===== config.mk =====
export PLATFORM = ihp-sg13g2
export DESIGN_NAME = frame_pixel_fetcher
export DESIGN_NICKNAME = d
export VERILOG_FILES = /design/src/rtl/game_pkg.sv /design/src/rtl/sram_pkg.sv /design/src/rtl/rgb565_expand.sv /design/src/rtl/frame_pixel_fetcher.sv
export SDC_FILE = /design/constraint.sdc
export NUM_CORES = 1
export LEC_CHECK = 0
export ABC_AREA = 1
export ABC_CLOCK_PERIOD_IN_PS = 1700
export BUFFER_PORTS_ARGS = -buffer_cell sg13g2_buf_2
export CORE_MARGIN = 20
export CORE_UTILIZATION = 25
export CTS_CLUSTER_DIAMETER = 30
export DETAILED_ROUTE_END_ITERATION = 8
export PLACE_DENSITY = 0.52
export SLEW_MARGIN = 5
export SYNTH_ARGS = -nofsm -noshare
export SYNTH_HDL_FRONTEND = slang
export SYNTH_SLANG_ARGS = --single-unit

===== constraint.sdc =====
create_clock -name i_clk -period 1.7 [get_ports i_clk]
set_clock_uncertainty 0.2 [all_clocks]
set_input_delay 0.085 -clock i_clk [delete_from_list [all_inputs] [get_ports i_clk]]
set_output_delay 0.085 -clock i_clk [all_outputs]
set_load 0.1 [all_outputs]

===== src/rtl/game_pkg.sv =====
`default_nettype none
// ============================================================================
// Module      : game_pkg
// Description : Game-wide object identifiers and overlay colours.
// Revision    : 1.0 - initial release
// ============================================================================
package game_pkg;

    // Object id produced by the pixel decoder; code 7 is unused/unknown.
    typedef enum logic [2:0] {
        OBJECT_NONE        = 3'd0,
        OBJECT_MAP         = 3'd1,
        OBJECT_BAR         = 3'd2,
        OBJECT_CAR1        = 3'd3,
        OBJECT_CAR2        = 3'd4,
        OBJECT_CAR1_CIRCLE = 3'd5,
        OBJECT_CAR2_CIRCLE = 3'd6
    } ObjectID;

    // Constant overlay colours, 24-bit RGB.
    localparam logic [23:0] CAR1_CIRCLE_RGB = 24'hFF8000;
    localparam logic [23:0] CAR2_CIRCLE_RGB = 24'h0080FF;

endpackage : game_pkg
`default_nettype wire


===== src/rtl/sram_pkg.sv =====
`default_nettype none
// ============================================================================
// Module      : sram_pkg
// Description : External SRAM layout: object base addresses and sprite sizes.
// Revision    : 1.0 - initial release
// ============================================================================
package sram_pkg;

    // Map is addressed as {v, h}; the pixel index is this wide.
    localparam int MAP_H_WIDTH = 9;
    localparam int MAP_V_WIDTH = 9;

    // Car sprites are square IMAGE_SIZE x IMAGE_SIZE, one frame per direction.
    localparam int          IMAGE_SIZE      = 32;
    localparam int unsigned CAR_FRAME_WORDS = IMAGE_SIZE * IMAGE_SIZE;
    localparam int          CAR_DIRS        = 16;

    // Word base addresses of each SRAM-backed object.
    localparam int unsigned MAP_BASE  = 32'h0_0000;
    localparam int unsigned BAR_BASE  = 32'h4_0000;
    localparam int unsigned CAR1_BASE = 32'h8_0000;
    localparam int unsigned CAR2_BASE = 32'h8_4000;

endpackage : sram_pkg
`default_nettype wire


===== src/rtl/rgb565_expand.sv =====
`default_nettype none
// ============================================================================
// Module      : rgb565_expand
// Description : RGB565 to RGB888 by MSB replication (full-scale maps to FF).
// Revision    : 1.0 - initial release
// ============================================================================
module rgb565_expand (
    input  logic [15:0] i_rgb565,
    output logic [23:0] o_rgb888
);

    logic [4:0] w_r5;
    logic [5:0] w_g6;
    logic [4:0] w_b5;

    assign w_r5 = i_rgb565[15:11];
    assign w_g6 = i_rgb565[10:5];
    assign w_b5 = i_rgb565[4:0];

    assign o_rgb888 = {w_r5, w_r5[4:2], w_g6, w_g6[5:4], w_b5, w_b5[4:2]};

endmodule : rgb565_expand
`default_nettype wire


===== src/rtl/frame_pixel_fetcher.sv =====
`default_nettype none
// ============================================================================
// Module      : frame_pixel_fetcher
// Description : Three-stage pixel colour fetch: object id/index -> SRAM
//               address -> SRAM data -> RGB888, with sync/blank delayed to
//               stay aligned with the colour.
// Revision    : 1.0 - initial release
// ============================================================================
module frame_pixel_fetcher
    import sram_pkg::*;
    import game_pkg::*;
#(
    parameter int ADDR_WIDTH = 20,
    parameter int DATA_WIDTH = 16,
    parameter int IDX_WIDTH  = MAP_H_WIDTH + MAP_V_WIDTH
) (
    input  logic                  i_clk,
    input  logic                  i_rst_n,
    input  logic                  i_frame_start,
    input  logic                  i_hsync,
    input  logic                  i_vsync,
    input  logic                  i_blank_n,
    input  ObjectID               i_object_id,
    input  logic [IDX_WIDTH-1:0]  i_pixel_index,
    input  logic [3:0]            i_car1_dir,
    input  logic [3:0]            i_car2_dir,
    output logic [ADDR_WIDTH-1:0] o_sram_addr,
    input  logic [DATA_WIDTH-1:0] i_sram_dq,
    output logic                  o_sram_oe_n,
    output logic                  o_sram_we_n,
    output logic [7:0]            o_r,
    output logic [7:0]            o_g,
    output logic [7:0]            o_b,
    output logic                  o_hsync,
    output logic                  o_vsync,
    output logic                  o_blank_n
);

    localparam int c_dir_w = $clog2(CAR_DIRS);

    // Constant-colour selector carried in the tag.
    localparam logic [1:0] c_sel_black = 2'd0;
    localparam logic [1:0] c_sel_car1  = 2'd1;
    localparam logic [1:0] c_sel_car2  = 2'd2;

    typedef struct packed {
        logic       is_const;
        logic [1:0] const_sel;
        logic       blank_n;
        logic       hsync;
        logic       vsync;
    } tag_t;

    // Cleared tag: blanked pixel with both syncs inactive (high).
    localparam tag_t c_tag_reset = '{is_const: 1'b0, const_sel: 2'd0,
                                     blank_n: 1'b0, hsync: 1'b1, vsync: 1'b1};

    logic [c_dir_w-1:0]    r_car1_dir;
    logic [c_dir_w-1:0]    r_car2_dir;
    logic [ADDR_WIDTH-1:0] r_sram_addr;
    logic                  r_sram_oe_n;
    tag_t                  r_tag1;
    tag_t                  r_tag2;
    logic [DATA_WIDTH-1:0] r_sram_data;
    logic [23:0]           r_rgb;
    logic                  r_hsync;
    logic                  r_vsync;
    logic                  r_blank_n;

    logic [ADDR_WIDTH-1:0] w_next_addr;
    tag_t                  w_tag;
    logic [23:0]           w_expanded;
    logic [23:0]           w_rgb;

    // Car directions only change at frame start so sprites cannot tear.
    always_ff @(posedge i_clk or negedge i_rst_n) begin
        if (!i_rst_n) begin
            r_car1_dir <= '0;
            r_car2_dir <= '0;
        end else if (i_frame_start) begin
            r_car1_dir <= c_dir_w'(i_car1_dir);
            r_car2_dir <= c_dir_w'(i_car2_dir);
        end
    end

    // Address generation and tag build; non-SRAM ids keep the last address.
    always_comb begin
        w_next_addr       = r_sram_addr;
        w_tag.is_const    = 1'b1;
        w_tag.const_sel   = c_sel_black;
        w_tag.blank_n     = i_blank_n;
        w_tag.hsync       = i_hsync;
        w_tag.vsync       = i_vsync;
        case (i_object_id)
            OBJECT_MAP: begin
                w_next_addr    = ADDR_WIDTH'(MAP_BASE) + ADDR_WIDTH'(i_pixel_index);
                w_tag.is_const = 1'b0;
            end
            OBJECT_BAR: begin
                w_next_addr    = ADDR_WIDTH'(BAR_BASE) + ADDR_WIDTH'(i_pixel_index);
                w_tag.is_const = 1'b0;
            end
            OBJECT_CAR1: begin
                w_next_addr    = ADDR_WIDTH'(CAR1_BASE)
                               + ADDR_WIDTH'(r_car1_dir) * ADDR_WIDTH'(CAR_FRAME_WORDS)
                               + ADDR_WIDTH'(i_pixel_index);
                w_tag.is_const = 1'b0;
            end
            OBJECT_CAR2: begin
                w_next_addr    = ADDR_WIDTH'(CAR2_BASE)
                               + ADDR_WIDTH'(r_car2_dir) * ADDR_WIDTH'(CAR_FRAME_WORDS)
                               + ADDR_WIDTH'(i_pixel_index);
                w_tag.is_const = 1'b0;
            end
            OBJECT_CAR1_CIRCLE: w_tag.const_sel = c_sel_car1;
            OBJECT_CAR2_CIRCLE: w_tag.const_sel = c_sel_car2;
            default: ;
        endcase
    end

    // Stage 1: present address to SRAM, launch tag; OE asserts after reset.
    always_ff @(posedge i_clk or negedge i_rst_n) begin
        if (!i_rst_n) begin
            r_sram_addr <= '0;
            r_sram_oe_n <= 1'b1;
            r_tag1      <= c_tag_reset;
        end else begin
            r_sram_addr <= w_next_addr;
            r_sram_oe_n <= 1'b0;
            r_tag1      <= w_tag;
        end
    end

    // Stage 2: capture asynchronous SRAM data after a full cycle of settling.
    always_ff @(posedge i_clk or negedge i_rst_n) begin
        if (!i_rst_n) begin
            r_sram_data <= '0;
            r_tag2      <= c_tag_reset;
        end else begin
            r_sram_data <= i_sram_dq;
            r_tag2      <= r_tag1;
        end
    end

    rgb565_expand u_rgb565_expand (
        .i_rgb565 (r_sram_data),
        .o_rgb888 (w_expanded)
    );

    // Colour resolve: blanking wins, then constant overlays, then SRAM data.
    always_comb begin
        w_rgb = 24'h000000;
        if (r_tag2.blank_n) begin
            if (!r_tag2.is_const) begin
                w_rgb = w_expanded;
            end else begin
                case (r_tag2.const_sel)
                    c_sel_car1: w_rgb = CAR1_CIRCLE_RGB;
                    c_sel_car2: w_rgb = CAR2_CIRCLE_RGB;
                    default:    w_rgb = 24'h000000;
                endcase
            end
        end
    end

    // Stage 3: register colour together with the delayed sync/blank.
    always_ff @(posedge i_clk or negedge i_rst_n) begin
        if (!i_rst_n) begin
            r_rgb     <= 24'h000000;
            r_hsync   <= 1'b1;
            r_vsync   <= 1'b1;
            r_blank_n <= 1'b0;
        end else begin
            r_rgb     <= w_rgb;
            r_hsync   <= r_tag2.hsync;
            r_vsync   <= r_tag2.vsync;
            r_blank_n <= r_tag2.blank_n;
        end
    end

    assign o_sram_addr = r_sram_addr;
    assign o_sram_oe_n = r_sram_oe_n;
    assign o_sram_we_n = 1'b1;
    assign o_r         = r_rgb[23:16];
    assign o_g         = r_rgb[15:8];
    assign o_b         = r_rgb[7:0];
    assign o_hsync     = r_hsync;
    assign o_vsync     = r_vsync;
    assign o_blank_n   = r_blank_n;

endmodule : frame_pixel_fetcher
`default_nettype wire


==> metrics.cfg, run 1 <==
[place]
placed_cells = 373
hpwl_um = 8630
finalWeightedCongestion = 0.538
io_buffers = 98

[clock_tree]
cts_sinks = 77
cts_root_buf = buf_8
clock_path_buffers = 2
cts.clk_slew.worst_paths_ns = 0.03
cts_tree = done
cts_made_buffers = 17
htreeDepth = 4
clk_latency_ns = 0.29

[global_routing]
grt_pass1_wl_um = 17500
antenna_found_initial = 0
grt_overflow = 0
first_global_vias = 2521
grt_use_total_pct = 4.43
grt_start_max_net_pins = 17

[power]
p_int_mw = 4.30
seqPwrFrac_pct = 48.1
swShare_pct = 22.0
pwr-share-clk_pct = 36.0
p_comb_share_pct = 15.9
p_leak_nw = 882
power.switching_mw = 1.21
powerDensity_mw_per_mm2 = 659
vdd.ir_drop.worst_mv = 4.66
total_power_mw = 5.51

[sta]
tightest_slew_ns = 0.366
max_freq_mhz = 623
rsz0062_at_grt = no
hold_viol = 0
fin_crit_sh_pct = 94.5
finalSetupTns_ns = 0
fin_crit_ns = 1.61
maxSlewViolCount = 0
finalSetupViolations = 0
whs_ns = 0.00432
drv_fanout = 1
slew_headroom_pct = 85.4

[floorplan]
die_w_um = 189
well_tap_count = 0
core.rowCount = 38
io_pins = 100
die_h_um = 189
start_util_pct = 25.9
dieArea_mm2 = 0.0356
core_mm2 = 0.0213

[route]
ant_nets = 0
vias = 2319
dr.pass1.iters = 4
drc_errors = 0
avgRoutedWirePerCell_um = 24.3
drtIter0Drc = 76
routed_wl_um = 11200
via_per_inst = 5.02

[critical_path]
r2r_start = r_car1_dir[0]$_DFFE_PN0P_
ff2ff_setup_slack_ns = 0.11
path_max_fanout = 5
cp.required_ns = 1.66
timing_worst_setup_path_type = input pin to register
worstPathArrival_ns = 1.57
regToRegEndpoint = o_sram_addr[15]$_DFFE_PN0P_
r2r_cells = 10
start_kind = input pin
crit_start = i_pixel_index[12]
endpoint_kind = register

[cells_and_area]
fin_nets = 512
diodes = 0
final_cell_mix = 99 x buf_2, 77 x dfrbpq_1, 67 x dlygate4sd3_1
drive_above_1_share_pct = 27.9
final_cell_count_no_fill = 462
areaGrowthSynthToFinish_pct = 51.4
mostFrequentLayoutCell = buf_2
fill_cells = 1305
fin_util_pct = 39.2

[worst_hold_path]
whs_endpoint = r_tag2[2]$_DFF_PN0_
whs_path_depth = 0
min_path_type = register to register
hp-start = r_tag1[2]$_DFF_PN0_

[status]
violations = max-fanout violations
status = finished with violations

[logic_synthesis]
ys_ff_latch = 77
synth_area_mm2 = 0.00552
synth.distinct_cells = 24
synth_top_area_share_pct = 68.3
ys_seq_area_share_pct = 68.3
yosys.area.top_type = dfrbpq_1
ys_warn_count = 1
synth_area_leaders = dfrbpq_1 68%, mux2_1 5.9%, nand2_1 3.9%
syn_inst = 263
post_synth.cell_area_avg_um2 = 21.0

[run]
max_cap_violations = 0

[sequential cells by signal, indices dropped and copies added (netlist names), 4 cells and up]
signal       cells
r_rgb           17
o_sram_addr     20
r_tag1           6
r_car2_dir       4
r_car1_dir       4
r_tag2           6
r_sram_data     16
[final cells by class]
cell class	count	area (µm²)	area share [%]
flip-flops and latches	77	3770	45.1
repair buffers	190	2170	26.0
multi-input cells	140	1450	17.3
clock buffers	17	749	8.96
inverters	33	185	2.21
clock inverters	3	16.3	0.195
tie cells	2	14.5	0.174
[synthesized netlist by cell type (all sizes together)]
cell type and count:
a21oi 9, a221oi 1, a22oi 6, and2 1
buf 12, dfrbpq 77, inv 33, mux2 18
nand2 36, nand2b 2, nand3 9, nand3b 1
nand4 1, nor2 16, nor2b 7, nor3 4
o21ai 22, tiehi 1, xor2 7
[through the flow]
stage / instance area, µm² / setup slack, ns
floorplan: 5530 / 0.430
global placement: 6470 / 0.321
detailed placement: 6470 / 0.284
CTS: 8330 / 0.0113
global route: 8360 / 0.00145
finish: 8360 / 0.0941
[how the worst max path moves through the flow]
stage / end / slack (ns) / depth (start not counted)
3_3_place_gp: o_sram_addr[9]$_DFFE_PN0P_ / 0.32 / 7
2_1_floorplan: o_sram_addr[17]$_DFFE_PN0P_ / 0.43 / 11
3_5_place_dp: o_sram_addr[7]$_DFFE_PN0P_ / 0.28 / 7
6_report: o_sram_addr[15]$_DFFE_PN0P_ / 0.09 / 11
4_1_cts: o_sram_addr[15]$_DFFE_PN0P_ / 0.01 / 12
5_1_grt: o_sram_addr[15]$_DFFE_PN0P_ / 0.001 / 10
[critical path: stages]
cell and delay, ns:
dlygate4sd3_1 0.36, buf_2 0.11, xor2_1 0.12, nand2_1 0.07
nand2_2 0.06, nand2_2 0.04, nand3_1 0.12, nand2_2 0.06
nand3_1 0.07, dlygate4sd3_1 0.40, a21oi_1 0.07
[routing by layer]
| metal | global-route usage (%) | wire length, µm |
|---|---|---|
| Metal2 | 10.8 | 6070 |
| Metal3 | 7.26 | 5060 |
| Metal4 | 0 | 95 |
| Metal5 | 0 | 0 |
[power groups by stage]
| stage | Clock, mW | Combinational, mW | Sequential (mW) |
|---|---|---|---|
| 2_1_floorplan | 0 | 0.219 | 3.02 |
| 3_3_place_gp | 0 | 0.775 | 2.67 |
| 3_5_place_dp | 0 | 0.775 | 2.67 |
| 4_1_cts | 2.03 | 0.883 | 2.65 |
| 5_1_grt | 2.10 | 0.927 | 2.67 |
| 6_report | 1.98 | 0.876 | 2.65 |
[logic make-up after synthesis]
logic type	count (synthesis)	synth area share (%)
other	1	0.131
DFF	77	68.3
and+or+nand+nor	77	11.8
buffers and inverters	45	5.52
xor gates and xnor gates	7	1.84
AOI/OAI and AO/OA	38	6.53
muxes	18	5.91
[timing repair]
item / CTS / global route
hold endpoints to repair: 59 / 1
setup endpoints to repair: 0 / 1
hold buffers: 67 / 1
gates resized for setup: 0 / 4
setup buffers: 0 / 2
Note: power is estimated with default switching activity, not from simulation.
==> run 2, diff against run 1 <==
--- a/config.mk
+++ b/config.mk
@@ -6,7 +6,7 @@
 export NUM_CORES = 1
 export LEC_CHECK = 0
 export ABC_AREA = 1
-export ABC_CLOCK_PERIOD_IN_PS = 1700
+export ABC_CLOCK_PERIOD_IN_PS = 1600
 export BUFFER_PORTS_ARGS = -buffer_cell sg13g2_buf_2
 export CORE_MARGIN = 20
 export CORE_UTILIZATION = 25
==> constraint.sdc (replaced) <==
create_clock -name i_clk -period 1.6 [get_ports i_clk]
set_clock_uncertainty 0.2 [all_clocks]
set_input_delay 0.08 -clock i_clk [delete_from_list [all_inputs] [get_ports i_clk]]
set_output_delay 0.08 -clock i_clk [all_outputs]
set_load 0.1 [all_outputs]
==> metrics.cfg, run 2 (synthesized netlist as in run 1, its figures left out) <==
[status]
status = finished with violations
violations = max-fanout violations

[critical_path]
timing_worst_setup_path_type = input pin to register
path_max_fanout = 5  ; unchanged
worstPathArrival_ns = 1.39  ; -0.18 ns
start_kind = input pin
cp.required_ns = 1.58  ; -0.08 ns
endpoint_kind = register

[floorplan]
well_tap_count = 0  ; unchanged
core.rowCount = 38  ; unchanged
die_w_um = 189  ; unchanged
start_util_pct = 25.9  ; unchanged
core_mm2 = 0.0213  ; unchanged
dieArea_mm2 = 0.0356  ; unchanged
io_pins = 100  ; unchanged
die_h_um = 189  ; unchanged

[clock_tree]
cts.repair.resized = 0  ; unchanged
cts_made_buffers = 17  ; unchanged
cts_root_buf = buf_8
htreeDepth = 4  ; unchanged
cts_sinks = 77  ; unchanged
cts_tree = done
clk_latency_ns = 0.29  ; about the same
cts_hold_buf = 66  ; -1.5%
cts_setup_buffers = 0  ; unchanged
cts.clk_slew.worst_paths_ns = 0.03  ; about the same
clock_path_buffers = 2  ; unchanged

[route]
avgRoutedWirePerCell_um = 24.8  ; +2.2%
drtIter0Drc = 45  ; -41%
via_per_inst = 5.03  ; +0.30%
ant_nets = 0  ; unchanged
vias = 2326  ; +0.30%
drc_errors = 0  ; unchanged
dr.pass1.iters = 4  ; unchanged
routed_wl_um = 11500  ; +2.2%

[run]
max_cap_violations = 0  ; unchanged

[cells_and_area]
fin_nets = 512  ; unchanged
final_cell_mix = 100 x buf_2, 77 x dfrbpq_1, 66 x dlygate4sd3_1
multi_input_area_mm2 = 0.00144  ; -0.75%
diodes = 0  ; unchanged
mostFrequentLayoutCell = buf_2
fin_util_pct = 39.1  ; -0.12 points
drive_above_1_share_pct = 27.5  ; -0.43 points
areaGrowthSynthToFinish_pct = 50.9
fill_cells = 1316  ; +0.84%
ff_latch_area_mm2 = 0.00377  ; unchanged
largest_reg_flops = 20  ; unchanged

[global_routing]
globalRoutemetal4Util_pct = 0  ; unchanged
first_global_vias = 2598  ; +3.1%
grt_use_total_pct = 4.53  ; +0.098 points
use_metal2_pct = 11.1  ; +0.27 points
antenna_found_initial = 0  ; unchanged
grt_start_max_net_pins = 17  ; unchanged
grt_overflow = 0  ; unchanged
metal3_usage_pct = 7.40  ; +0.13 points
grt_pass1_wl_um = 17700  ; +1.4%
grt-busiest-layer = Metal2

[place]
pre_cts_ws_ns = 0.208  ; -0.0760 ns
finalWeightedCongestion = 0.538  ; about the same
hpwl_um = 8660  ; +0.38%
io_buffers = 98  ; unchanged

[sta]
rsz0062_at_grt = no
whs_ns = 0.00239  ; -0.00194 ns
fin_crit_sh_pct = 88.6
tightest_slew_ns = 0.373  ; +0.00762 ns
max_freq_mhz = 705
hold_viol = 0  ; unchanged
slew_headroom_pct = 85.1  ; -0.30 points
fin_crit_ns = 1.42
finalSetupTns_ns = 0  ; unchanged
drv_fanout = 1  ; unchanged
setup_slack_ns = 0.182  ; +0.0881 ns
maxSlewViolCount = 0  ; unchanged
finalSetupViolations = 0  ; unchanged

[power]
vdd.ir_drop.worst_mv = 15.7  ; +240%
powerDensity_mw_per_mm2 = 704  ; +6.8%
p_leak_nw = 882  ; about the same
total_power_mw = 5.87  ; +6.5%

[worst_hold_path]
min_path_type = register to register

## run 2: cell types whose count changed in the layout (fill, tap and decap cells not counted), sizes merged
cell | before | now
buf | 139 | 141
dlygate4sd2 | 1 | 0
dlygate4sd3 | 67 | 66
## run 2: final timing paths
kind	depth (start not counted)	from	slack (ns)	to
setup / recovery	13	i_pixel_index[10]	0.18	o_sram_addr[17]$_DFFE_PN0P_
hold / removal	0	r_tag1[2]$_DFF_PN0_	0.002	r_tag2[2]$_DFF_PN0_
setup reg to reg	11	r_car1_dir[0]$_DFFE_PN0P_	0.22	o_sram_addr[17]$_DFFE_PN0P_
hold reg to reg	0	r_tag1[2]$_DFF_PN0_	0.002	r_tag2[2]$_DFF_PN0_
max in group asynchronous	4	i_rst_n	0.57	o_sram_addr[14]$_DFFE_PN0P_
min in group asynchronous	3	i_rst_n	0.29	r_rgb[4]$_DFF_PN0_
## run 2: critical path, stage by stage
cell and delay (ns):
dlygate4sd3_1 0.35, buf_2 0.11, nand2_2 0.07, o21ai_1 0.15, nand2_1 0.09, nand2_2 0.05
nand2_2 0.05, nand2_2 0.05, nand3_1 0.12, nand2_2 0.07, nand3_1 0.10, nand3_1 0.06
nand2_1 0.04
## run 2: cell type report
cell class | count | share of cell area, %
flip-flops and latches | 77 | 45.3
repair buffers | 190 | 25.9
multi-input cells | 140 | 17.3
clock buffers | 17 | 8.99
inverters | 33 | 2.22
clock inverters | 3 | 0.196
tie cells | 2 | 0.174
## run 2: metal layers
metal   share of wire (%)  wire, µm  vias to the layer above
Metal1                  -         -                     1305
Metal2                 55      6270                     1013
Metal3                 45      5170                        8
Metal4               0.18        21                        0
Metal5                  0         0                        -
## run 2: where the power goes
group | switching, mW | internal, mW | total (mW)
Clock | 0.623 | 1.50 | 2.12
Sequential | 0.0486 | 2.77 | 2.81
Combinational | 0.632 | 0.297 | 0.929
Total | 1.30 | 4.56 | 5.87
## run 2: stage by stage
| step | cell area, µm² | cells |
|---|---|---|
| floorplan | 5530 | 264 |
| global placement | 6490 | 376 |
| detailed placement | 6490 | 376 |
| CTS | 8340 | 462 |
| global route | 8340 | 462 |
| finish | 8340 | 462 |
==> run 3, diff against run 2 <==
--- a/config.mk
+++ b/config.mk
@@ -12,8 +12,9 @@
 export CORE_UTILIZATION = 25
 export CTS_CLUSTER_DIAMETER = 30
 export DETAILED_ROUTE_END_ITERATION = 8
-export PLACE_DENSITY = 0.52
+export PLACE_DENSITY = 0.51
 export SLEW_MARGIN = 5
 export SYNTH_ARGS = -nofsm -noshare
 export SYNTH_HDL_FRONTEND = slang
+export SYNTH_HIERARCHICAL = 1
 export SYNTH_SLANG_ARGS = --single-unit
==> metrics.cfg, run 3 <==
[critical_path]
worstPathArrival_ns = 1.45  ; +0.06 ns
start_kind = input pin
path_common_cell = nand2_2
path_cells = dlygate4sd3_1 -> buf_2 -> nand2_2 -> o21ai_1 -> nand2_1 -> nand2_2 -> nand2_2 -> nand2_2 -> nand4_1 -> nand2_2 -> nand3_1 -> nand3_1 -> nand2_1
timing_worst_setup_path_type = input pin to register
ff2ff_setup_slack_ns = 0.15  ; -0.07 ns
regToRegEndpoint = o_sram_addr[17]$_DFFE_PN0P_
endpoint_kind = register
path_buf_inv = 2  ; unchanged
slowest_stage = dlygate4sd3_1
r2r_start = r_car1_dir[0]$_DFFE_PN0P_
crit_family = simple AND/OR/NAND/NOR gates
cp.required_ns = 1.58  ; about the same
r2r_cells = 11  ; unchanged
max_stage_delay_ns = 0.34  ; about the same
path_max_fanout = 5  ; unchanged

[clock_tree]
cts_setup_buffers = 0  ; unchanged
clock_path_buffers = 2  ; unchanged
cts.clk_slew.worst_paths_ns = 0.03  ; about the same
htreeDepth = 4  ; unchanged
cts_made_buffers = 17  ; unchanged
cts_root_buf = buf_8
cts_sinks = 84  ; +9.1%
cts.repair.resized = 0  ; unchanged
clk_latency_ns = 0.29  ; about the same
cts_tree = done

[route]
drc_errors = 0  ; unchanged
dr.pass1.iters = 4  ; unchanged
avgRoutedWirePerCell_um = 24.4  ; -1.6%
via_per_inst = 4.99  ; -0.85%
routed_wl_um = 11800  ; +3.1%
ant_nets = 0  ; unchanged
drtIter0Drc = 102  ; +130%
vias = 2416  ; +3.9%

[logic_synthesis]
synth_area_mm2 = 0.00604  ; +9.3%
syn_inst = 294  ; +12%
yosys.area.top_type = dfrbpq_1
synth.distinct_cells = 26  ; +8.3%
post_synth.cell_area_avg_um2 = 20.5  ; -2.2%
synth_commonest_cells = 84 x dfrbpq_1, 38 x inv_1, 31 x o21ai_1
ys_ff_latch = 84  ; +9.1%
post-synth-top-count-cell = dfrbpq_1
synth_top_area_share_pct = 68.2  ; -0.15 points
ys_warn_count = 4  ; +3
synth_ff_type = dfrbpq_1
synth_area_leaders = dfrbpq_1 68%, mux2_1 5.1%, o21ai_1 4.7%
ys_seq_area_share_pct = 68.2  ; -0.15 points

[floorplan]
core_mm2 = 0.0234  ; +10%
dieArea_mm2 = 0.0382  ; +7.3%
die_h_um = 195  ; +3.6%
io_pins = 100  ; unchanged
die_w_um = 195  ; +3.6%
well_tap_count = 0  ; unchanged
core.rowCount = 40  ; +5.3%
start_util_pct = 25.8  ; -0.17 points

[global_routing]
antenna_found_initial = 0  ; unchanged
grt_pass1_wl_um = 18500  ; +4.2%
grt_start_max_net_pins = 17  ; unchanged
grt_use_total_pct = 4.34  ; -0.18 points
first_global_vias = 2672  ; +2.8%
grt_overflow = 0  ; unchanged

[cells_and_area]
largest_reg_flops = 24  ; +20%
regMostFlops = r_rgb
mostFrequentLayoutCell = buf_2
drive_above_1_share_pct = 27.5  ; about the same
diodes = 0  ; unchanged
fin_nets = 525  ; +2.5%
final_cell_mix = 101 x buf_2, 84 x dfrbpq_1, 68 x dlygate4sd3_1
areaGrowthSynthToFinish_pct = 46.1
ff_latch_area_mm2 = 0.00412  ; +9.1%
multi_input_area_mm2 = 0.00146  ; +1.5%
fill_cells = 1481  ; +13%

[place]
hpwl_um = 8980  ; +3.7%
finalWeightedCongestion = 0.533  ; -0.93%
io_buffers = 98  ; unchanged

[sta]
rsz0062_at_grt = no
max_freq_mhz = 681  ; -3.5%
fin_crit_sh_pct = 91.8  ; +3.2 points
maxSlewViolCount = 0  ; unchanged
whs_ns = 0.0475  ; +0.0452 ns
finalSetupViolations = 0  ; unchanged
hold_viol = 0  ; unchanged
fin_crit_ns = 1.47  ; +0.0515 ns
finalSetupTns_ns = 0  ; unchanged
slew_headroom_pct = 90.6  ; +5.5 points
tightest_slew_ns = 0.237  ; -0.137 ns
drv_fanout = 1  ; unchanged

[status]
status = finished with violations
violations = max-fanout violations

[worst_hold_path]
whs_path_depth = 2  ; +2
hp-start = i_sram_dq[9]
min_path_type = input pin to register
whs_endpoint = r_sram_data[9]$_DFF_PN0_

[run]
max_cap_violations = 0  ; unchanged

[power]
vdd.ir_drop.worst_mv = 15.6  ; -0.49%
powerDensity_mw_per_mm2 = 698  ; -0.86%
p_leak_nw = 984  ; +12%

run 3: per-stage QoR:
stage                     power, mW  setup slack [ns]  area (µm²)  instances  utilization (%)
after CTS                      6.23             0.153        8820        484             37.6
after global routing           6.36           0.00557        8820        484             37.6
after global placement         3.89             0.228        6900        387             29.4
after floorplan                3.67             0.317        6050        295                -
final                          6.16             0.131        8820        484             37.6
after detailed placement       3.89             0.182        6900        387             29.4
run 3: routing by layer:
metal / vias up / wire, µm / GRT usage [%]
Metal5: - / 0 / 0
Metal4: 0 / 13 / 0
Metal3: 4 / 4800 / 6.52
Metal2: 1047 / 7020 / 11.4
Metal1: 1365 / - / -
run 3: timing repair:
item | in CTS | in global routing
hold endpoints to repair | 64 | 0
setup endpoints to repair | 0 | 1
hold buffers | 68 | 0
run 3: report_power, final:
group / internal [mW] / switching, mW
registers: 3.01 / 0.0478
logic: 0.295 / 0.618
clock network: 1.52 / 0.668
total: 4.82 / 1.33
run 3: logic make-up after synthesis:
family / Yosys count / share of synthesized area, %
simple gates: 70 / 10.2
compound gates: 48 / 7.69
other cells: 1 / 0.120
xor+xnor: 5 / 1.20
mux: 17 / 5.11
flops: 84 / 68.2
buf+inv: 69 / 7.54
run 3: worst max path at each step:
| stage | start | slack (ns) | cells past startpoint | end |
|---|---|---|---|---|
| CTS | i_pixel_index[10] | 0.15 | 13 | o_sram_addr[17]$_DFFE_PN0P_ |
| global route | i_pixel_index[10] | 0.006 | 14 | o_sram_addr[17]$_DFFE_PN0P_ |
| global placement | r_car1_dir[0]$_DFFE_PN0P_ | 0.23 | 12 | o_sram_addr[17]$_DFFE_PN0P_ |
| floorplan | r_car1_dir[0]$_DFFE_PN0P_ | 0.32 | 12 | o_sram_addr[17]$_DFFE_PN0P_ |
| detailed placement | r_car1_dir[0]$_DFFE_PN0P_ | 0.18 | 11 | o_sram_addr[17]$_DFFE_PN0P_ |
| finish | i_pixel_index[10] | 0.13 | 13 | o_sram_addr[17]$_DFFE_PN0P_ |
run 3: area by class of cell:
cell class              count  area share (%)
clock buffers              17            8.49
tie cells                   2           0.165
multi-input cells         140            16.6
clock inverters            12           0.740
inverters                  39            2.43
flip-flops and latches     84            46.6
repair buffers            190            25.0
run 3: worst reg2reg max path, delay by kind of cell (launching register included):
kind / cells / stage delay (ns)
AND/OR/NAND/NOR: 10 / 0.75
AO/OA/AOI/OAI: 1 / 0.17
flip-flops: 1 / 0.21
